**src/rtl/branch_resolve_queue.sv**
```systemverilog
`default_nettype none
// +--------------------------------------------------------------------------+
// | branch_resolve_queue: tracks predicted control-flow ops to in-order      |
// | commit, trains the predictor and raises mispredict flush/redirect.       |
// | Revision: 1.0                                                            |
// +--------------------------------------------------------------------------+
module branch_resolve_queue #(
  parameter int DEPTH = 16,
  parameter int PTR_W = 4,
  parameter int TAG_W = 4
) (
  input  logic             clk,
  input  logic             rst_n,
  input  logic             rdy,
  input  logic             ext_flush,
  input  logic             enq_valid,
  input  logic [31:0]      enq_pc,
  input  logic             enq_pred_taken,
  input  logic [31:0]      enq_pred_pc,
  input  logic [TAG_W-1:0] enq_tag,
  output logic             full,
  output logic [PTR_W:0]   count,
  input  logic             res_valid,
  input  logic [TAG_W-1:0] res_tag,
  input  logic             res_taken,
  input  logic [31:0]      res_target,
  output logic             rob_commit_pc_arrived,
  output logic [31:0]      rob_commit_pc,
  output logic             hit_res,
  output logic             flush,
  output logic [31:0]      redirect_pc
);

  localparam logic [PTR_W:0] c_full_count = (PTR_W+1)'(DEPTH);

  logic [DEPTH-1:0] valid_q, valid_d;
  logic [DEPTH-1:0] resolved_q, resolved_d;
  logic [31:0]      pc_q      [DEPTH];
  logic [31:0]      pc_d      [DEPTH];
  logic [31:0]      pred_pc_q [DEPTH];
  logic [31:0]      pred_pc_d [DEPTH];
  logic [31:0]      act_pc_q  [DEPTH];
  logic [31:0]      act_pc_d  [DEPTH];
  logic [TAG_W-1:0] tag_q     [DEPTH];
  logic [TAG_W-1:0] tag_d     [DEPTH];
  logic [PTR_W-1:0] head_q, head_d;
  logic [PTR_W-1:0] tail_q, tail_d;
  logic [PTR_W:0]   count_q, count_d;
  logic             arrived_q, arrived_d;
  logic [31:0]      commit_pc_q, commit_pc_d;
  logic             hit_q, hit_d;
  logic             flush_q, flush_d;
  logic [31:0]      redirect_q, redirect_d;

  logic             w_full;
  logic             w_commit;
  logic             w_mispredict;
  logic             w_enq_ok;
  logic             w_res_hit;
  logic [PTR_W-1:0] w_res_idx;
  logic             w_unused;

  // The prediction is fully captured by enq_pred_pc; the direction bit is redundant here.
  assign w_unused = enq_pred_taken;

  assign w_full       = (count_q == c_full_count);
  assign w_commit     = valid_q[head_q] && resolved_q[head_q];
  assign w_mispredict = w_commit && (act_pc_q[head_q] != pred_pc_q[head_q]);
  assign w_enq_ok     = enq_valid && !w_full;

  // Lowest matching index wins should software ever issue duplicate tags.
  always_comb begin
    w_res_hit = 1'b0;
    w_res_idx = '0;
    for (int i = 0; i < DEPTH; i++) begin
      if (!w_res_hit && valid_q[i] && !resolved_q[i] && (tag_q[i] == res_tag)) begin
        w_res_hit = 1'b1;
        w_res_idx = PTR_W'(i);
      end
    end
  end

  always_comb begin
    valid_d     = valid_q;
    resolved_d  = resolved_q;
    pc_d        = pc_q;
    pred_pc_d   = pred_pc_q;
    act_pc_d    = act_pc_q;
    tag_d       = tag_q;
    head_d      = head_q;
    tail_d      = tail_q;
    count_d     = count_q;
    arrived_d   = 1'b0;
    commit_pc_d = commit_pc_q;
    hit_d       = hit_q;
    flush_d     = 1'b0;
    redirect_d  = redirect_q;

    if (ext_flush) begin
      valid_d = '0;
      head_d  = '0;
      tail_d  = '0;
      count_d = '0;
    end else if (rdy) begin
      if (w_commit) begin
        arrived_d   = 1'b1;
        commit_pc_d = pc_q[head_q];
        hit_d       = !w_mispredict;
      end
      if (w_mispredict) begin
        // Everything younger than a mispredicted branch is wrong-path work.
        flush_d    = 1'b1;
        redirect_d = act_pc_q[head_q];
        valid_d    = '0;
        head_d     = '0;
        tail_d     = '0;
        count_d    = '0;
      end else begin
        if (res_valid && w_res_hit) begin
          resolved_d[w_res_idx] = 1'b1;
          act_pc_d[w_res_idx]   = res_taken ? res_target : (pc_q[w_res_idx] + 32'd4);
        end
        if (w_commit) begin
          valid_d[head_q] = 1'b0;
          head_d          = head_q + 1'b1;
        end
        if (w_enq_ok) begin
          valid_d[tail_q]    = 1'b1;
          resolved_d[tail_q] = 1'b0;
          pc_d[tail_q]       = enq_pc;
          pred_pc_d[tail_q]  = enq_pred_pc;
          tag_d[tail_q]      = enq_tag;
          tail_d             = tail_q + 1'b1;
        end
        count_d = count_q + (PTR_W+1)'(w_enq_ok) - (PTR_W+1)'(w_commit);
      end
    end
  end

  always_ff @(posedge clk or negedge rst_n) begin
    if (!rst_n) begin
      valid_q     <= '0;
      resolved_q  <= '0;
      head_q      <= '0;
      tail_q      <= '0;
      count_q     <= '0;
      arrived_q   <= 1'b0;
      commit_pc_q <= '0;
      hit_q       <= 1'b0;
      flush_q     <= 1'b0;
      redirect_q  <= '0;
    end else begin
      valid_q     <= valid_d;
      resolved_q  <= resolved_d;
      head_q      <= head_d;
      tail_q      <= tail_d;
      count_q     <= count_d;
      arrived_q   <= arrived_d;
      commit_pc_q <= commit_pc_d;
      hit_q       <= hit_d;
      flush_q     <= flush_d;
      redirect_q  <= redirect_d;
    end
  end

  // Payload is only ever read behind a valid bit, so it needs no reset.
  always_ff @(posedge clk) begin
    pc_q      <= pc_d;
    pred_pc_q <= pred_pc_d;
    act_pc_q  <= act_pc_d;
    tag_q     <= tag_d;
  end

  assign full                  = w_full;
  assign count                 = count_q;
  assign rob_commit_pc_arrived = arrived_q;
  assign rob_commit_pc         = commit_pc_q;
  assign hit_res               = hit_q;
  assign flush                 = flush_q;
  assign redirect_pc           = redirect_q;

endmodule
`default_nettype wire

```
**config.mk**
```make
export PLATFORM = ihp-sg13g2
export DESIGN_NAME = branch_resolve_queue
export DESIGN_NICKNAME = d
export VERILOG_FILES = /design/src/rtl/branch_resolve_queue.sv
export SDC_FILE = /design/constraint.sdc
export NUM_CORES = 2
export LEC_CHECK = 0
export ABC_AREA = 0
export BUFFER_PORTS_ARGS = -buffer_cell sg13g2_buf_2
export CORE_ASPECT_RATIO = 1.2
export CORE_MARGIN = 20
export CORE_UTILIZATION = 45
export DETAILED_ROUTE_END_ITERATION = 8
export GPL_TIMING_DRIVEN = 0
export HOLD_SLACK_MARGIN = 0.03
export PLACE_DENSITY = 0.77
export SLEW_MARGIN = 20
export SYNTH_ARGS = -nofsm -noshare
export SYNTH_HDL_FRONTEND = slang
export SYNTH_SLANG_ARGS = --single-unit
export TNS_END_PERCENT = 50
```
**constraint.sdc**
```tcl
create_clock -name clk -period 3.3 [get_ports clk]
set_clock_uncertainty 0.05 [all_clocks]
set_input_delay 0.495 -clock clk [delete_from_list [all_inputs] [get_ports clk]]
set_output_delay 0.495 -clock clk [all_outputs]
set_load 0.005 [all_outputs]
```
## Yosys cells after proc, flatten, opt, wreduce, memory -nomap -nowiden

Cells that the tools add are included.

- Equal/unequal tests: 18
- Reductions and logical operators: 99
- $add $sub $neg: 5
- Shift-type cells: 0
- Divide/modulo/power cells: 0
- Bitwise operators: 11
- $lt $le $gt $ge: 11
- Multipliers: 0
- Mux-type cells: 94

Operators by type and width:

| kind | number |
|---|---|
| 512-bit bitwise mux | 3 |
| 32-bit binary-select mux with 4-bit select | 4 |
| 32-bit 2-to-1 mux | 11 |
| 32-bit demux with 4-bit select | 2 |
| 16-bit 2-to-1 mux | 13 |
| 4-bit 2-to-1 mux | 23 |
| 64-bit bitwise mux | 1 |
| 4-bit == test | 16 |
| 1-bit logical AND | 56 |
| 1-bit logical NOT | 33 |
| 32-bit by 3-bit adder with 32-bit output (second input constant) | 1 |
| 16-bit AND | 2 |
| 32-bit inequality test | 1 |
| 16-bit inverter | 2 |
| 16-bit OR | 2 |
| 1-bit 2-to-1 mux | 28 |
| 4-bit demux with 4-bit select | 1 |
| 5-bit >= comparator (second input constant) | 3 |
| 4-bit by 5-bit < comparator with 1-bit output (second input constant) | 3 |
| 5-bit 2-to-1 mux | 3 |
| 4-bit inverter with 5-bit output | 3 |
| 1-bit demux with 4-bit select | 3 |
| 4-bit by 1-bit >= comparator with 1-bit output (second input constant) | 3 |
| 5-bit by 1-bit < comparator with 1-bit output (second input constant) | 2 |
| other kinds (11) | 19 |

- Bits in registers: 1712
- Bits in latches: 0
- Memories: 0
- Input bits: 112
- Memory bits (read-only): 0
- RAM bits: 0
- Word-level logic and storage cells: 312

## Longest topological paths before layout

- Depth in word-level cells: 90
- Mapped depth: 28
- Depth with buffers taken out: 14

## Least setup slack after synthesis

OpenSTA, ideal clock, no wires.

- Kind: in2reg
- From: in res_tag[1]
- To: reg act_pc_q[249] (netlist name)
- Setup slack: -65 ps
- Stages on the path: 26
- Data arrival time: 3189 ps
- Path buffers: 12
- Cell sequence: buf_16 -> buf_16 -> xor2_1 -> nor3_1 -> a22oi_1 -> buf_4 -> and4_1 -> buf_1 -> nand3_1 -> buf_4 -> and3_2 -> buf_8 -> buf_16 -> buf_8 -> mux2_1 -> a22oi_1 -> nand4_1 -> nor4_2 -> buf_8 -> and4_1 -> buf_8 -> nand4_1 -> a221oi_1 -> buf_8 -> buf_8 -> a21oi_2

- Longest elaborated chain between the ends: 85
- Elaborated cells between the ends (all ways): 122

Ends and longest elaborated chain:

| item | line | text |
|---|---|---|
| start: declaration | 24 | `input logic [TAG_W-1:0] res_tag,` |
| 4-bit == test | 76 | `if (!w_res_hit && valid_q[i] && !resolved_q[i] && (tag_q[i] == res_tag)) begin` |
| 1-bit logical AND | 76 |  |
| 1-bit 2-to-1 mux | 76 |  |
| 1-bit logical NOT | 76 |  |
| 1-bit logical AND (3 in series) | 76 |  |
| 1-bit 2-to-1 mux | 76 |  |
| 1-bit logical NOT | 76 |  |
| 1-bit logical AND (3 in series) | 76 |  |
| [... 62 more ...] | - |  |
| 1-bit logical AND (3 in series) | 76 |  |
| 4-bit 2-to-1 mux | 76 |  |
| 4-bit inverter with 5-bit output | 121 | `act_pc_d[w_res_idx] = res_taken ? res_target : (pc_q[w_res_idx] + 32'd4);` |
| 32-bit binary-select mux with 4-bit select | 121 |  |
| 32-bit 2-to-1 mux (not written as such) (2 in series) | 121 |  |
| 32-bit by 3-bit adder with 32-bit output | 121 |  |
| 32-bit 2-to-1 mux | 121 |  |
| 512-bit bitwise mux | 121 |  |
| end signal: assignment | 170 | `act_pc_q <= act_pc_d;` |
| end: declaration | 42 | `logic [31:0] act_pc_q [DEPTH];` |

Several ways; a longest one is shown, not always the timed one. The select of a mux whose other input is x is not followed.
A chain may end at the register's enable or synchronous reset.

## Final worst setup path

- From: in res_tag[2]
- To: reg act_pc_q[180] (netlist name)

Same word-level chain as after synthesis.

==> impl_metrics.yaml <==
detailed_routing:
  drt-vias-per-instance: 7.331
  metal2_length_um: 225100
  first_pass_iters: 6
  vias: 71490
  wire_per_inst_um: 51.93
  dr_wl_metal4_um: 70580
  wl_um: 506400
  postRouteAntennaNets: 0
  drc: 0
  drt_iter0_markers: 7958
  wl_metal3_um: 204400
yosys:
  yosys-top-cells-count: "dfrbpq_1, mux2_1, mux4_1, buf_1, o21ai_1"
  syn_avg_cell_area_um2: 23.44
  seq_area_frac_synth_pct: 52.10
  syn-cell-area_um2: 161000
  synth_area_leaders: "dfrbpq_1, mux2_1, mux4_1, o21ai_1, buf_1"
  yosysWarnings: 1
  yosys.area_share.simple_pct: 7.206
  synth-compound-area-share_pct: 5.051
  ys.flop_type: "dfrbpq_1"
  synth_largest_area_cell: "dfrbpq_1"
  synth_xor_xnor_area_share_pct: 0.8116
  synth_comb_area_leader: "multiplexers"
  synth_top_area_share_pct: 52.10
  synthMuxAreaShare_pct: 28.17
  yosysMostFrequentCell: "dfrbpq_1"
  synthCells: 6868
  yosysUniqueCellTypes: 38
  synth-seq-cells: 1712
timing:
  timing.setup.tns_ps: -917970
  period_minus_slack_ps: 4479
  setup_viol: 1691
  fmax_ghz: 0.2233
  rsz0062_at_grt: "yes"
  maxSlewViolCount: 0
  layout_setup_ws_ps: -1179
  hold_viol: 0
  max_slew.worst_pin.slew_ps: 762.3
  final.period_utilization_pct: 135.7
  relSlewSlack_pct: 69.60
  drv_fanout: 1
grt:
  antenna_found_initial: 14
  grt_start_max_net_pins: 17
  grt_pass1_wl_um: 671500
  grt_usage_pct: 15.28
  grt_pass1_vias: 67220
  grt.overflow.total: 0
die:
  core-area_um2: 354800
  dieArea_um2: 407300
  start_util_pct: 45.36
  fp.dieW_um: 586.0
  rows: 172
  num_tap_cells: 0
  ioPinCount: 185
  fp.dieH_um: 695.2
min_path:
  hold_end: "act_pc_q[298]"
  min_path_type: "register to register"
  hold_path_depth: 2
  worstHoldStart: "act_pc_q[298]"
power_and_ir_drop:
  p_leak_nw: 11320
  power_density_nw_per_um2: 284.5
  total_power_w: 0.05763
  ir_drop_mv: 7.493
clock_network:
  clk_path_buf_depth: 4
  clock-root-buffer: "buf_16"
  clk_pin_slew_ps: 30
  clk_latency_ps: 480
  holdBufCountCts: 0
  cts_tree: "done"
  clkSinkCount: 1712
  cts_buffers: 263
  htree_num_levels: 5
setup_path:
  worstPathRequired_ps: 3580
  reg2reg_depth: 30
  r2r_slack_ps: -1110
  cp_max_fo: 8
  r2r_start: "tag_q[55]"
  critPathLaunchType: "primary input"
  worst_r2r_endpoint: "act_pc_q[180]"
  slowest_stage: "a221oi_1"
  crit_path_max_incr_delay_ps: 440
  worstPathArrival_ps: 4750
  path_class: "primary input to register"
  cp-end-kind: "register"
final_layout:
  final_nets: 9854
  final_cells: 9752
  drive_above_1_share_pct: 16.68
  finish.utilization_pct: 57.09
  area_growth_pct: 25.84
run:
  cap_violations: 0
placement:
  place_congestion: 0.5913
  hpwlAfterDp_um: 388100
  dp.cells: 9169
  dpl_worst_slack_ps: -3191
  io_buffers: 107
status:
  outcome: "finished with violations"
  violations: "max-fanout violations, negative setup slack"
registers in the layout (all words and copies together) (netlist names), 5 cells and up:
name           count
tag_q             64
pred_pc_q        512
rob_commit_pc     32
pc_q             512
valid_q           16
redirect_pc       32
act_pc_q         512
count              5
resolved_q        16
routing by layer:
layer | up-vias | part of all wire [%] | global-route usage, %
Metal1 | 30990 | - | -
Metal3 | 5599 | 40 | 22.56
Metal2 | 34360 | 44 | 35.10
Metal5 | - | 1.3 | 0.4357
Metal4 | 544 | 14 | 4.608
cells in the final DEF, fill, tap and decap left out, types with 57 or more instances in the layout:
cell type	n
nor2b_1	75
a21oi_2	86
nand4_1	78
dfrbpq_1	1702
nor2_1	269
a21o_1	73
a22oi_1	68
o21ai_1	332
nand3_1	229
mux2_1	1434
nand2_1	301
inv_1	96
tiehi	1600
buf_4	222
a21oi_1	210
buf_2	480
buf_8	308
nor3_1	57
buf_16	420
buf_1	756
mux4_1	504
per-stage QoR:
step           area (um2)  hold slack (ps)
6_report           202600            233.2
5_1_grt            202600            87.54
4_1_cts            199100            125.2
3_5_place_dp       178000            227.1
3_3_place_gp       173600            221.8
2_1_floorplan      172700            212.0
area by class of cell:
cell class                      count  area (um2)
Fill cell                       16660      152300
Tie cell                         1600       11610
Sequential cell                  1712       83890
Clock buffer                      273       12380
Multi-Input combinational cell   4154       67120
Inverter                           98       551.6
Buffer                            878       12150
Timing Repair Buffer             1035       14840
Antenna cell                        2       10.89
critical path: cells and delay by family:
family	cells	cell delay, ps
xor+xnor	1	150
buf+inv	18	1950
compound gates	7	1150
simple gates	6	980
worst max path at each step:
stage / cells past startpoint / from / end
floorplan: 26 / res_tag[2] / act_pc_q[249]
global placement: 24 / res_tag[0] / act_pc_q[465]
detailed placement: 34 / res_tag[3] / act_pc_q[465]
CTS: 29 / tag_q[29] / act_pc_q[273]
global route: 30 / tag_q[55] / act_pc_q[468]
finish: 32 / res_tag[2] / act_pc_q[180]
kinds of logic after synthesis:
group | after synthesis
XOR/XNOR | 90
multiplexers | 1945
AND/OR/NAND/NOR | 1302
other | 1
buffers and inverters | 1001
flip-flops | 1712
AO/OA/AOI/OAI | 817
power breakdown:
group	total (W)	internal (W)	switching (W)
combinational	0.00876	0.00465	0.00411
clock	0.0186	0.0120	0.00657
sequential	0.0303	0.0297	0.000551
repair_timing:
item / in CTS / in global routing
endpoints found under the setup margin: 1712 / 1701
pin swaps: 114 / 92
setup buffers: 203 / 135
resized for setup: 1145 / 288
No activity file was read; power rests on OpenSTA's default activity.
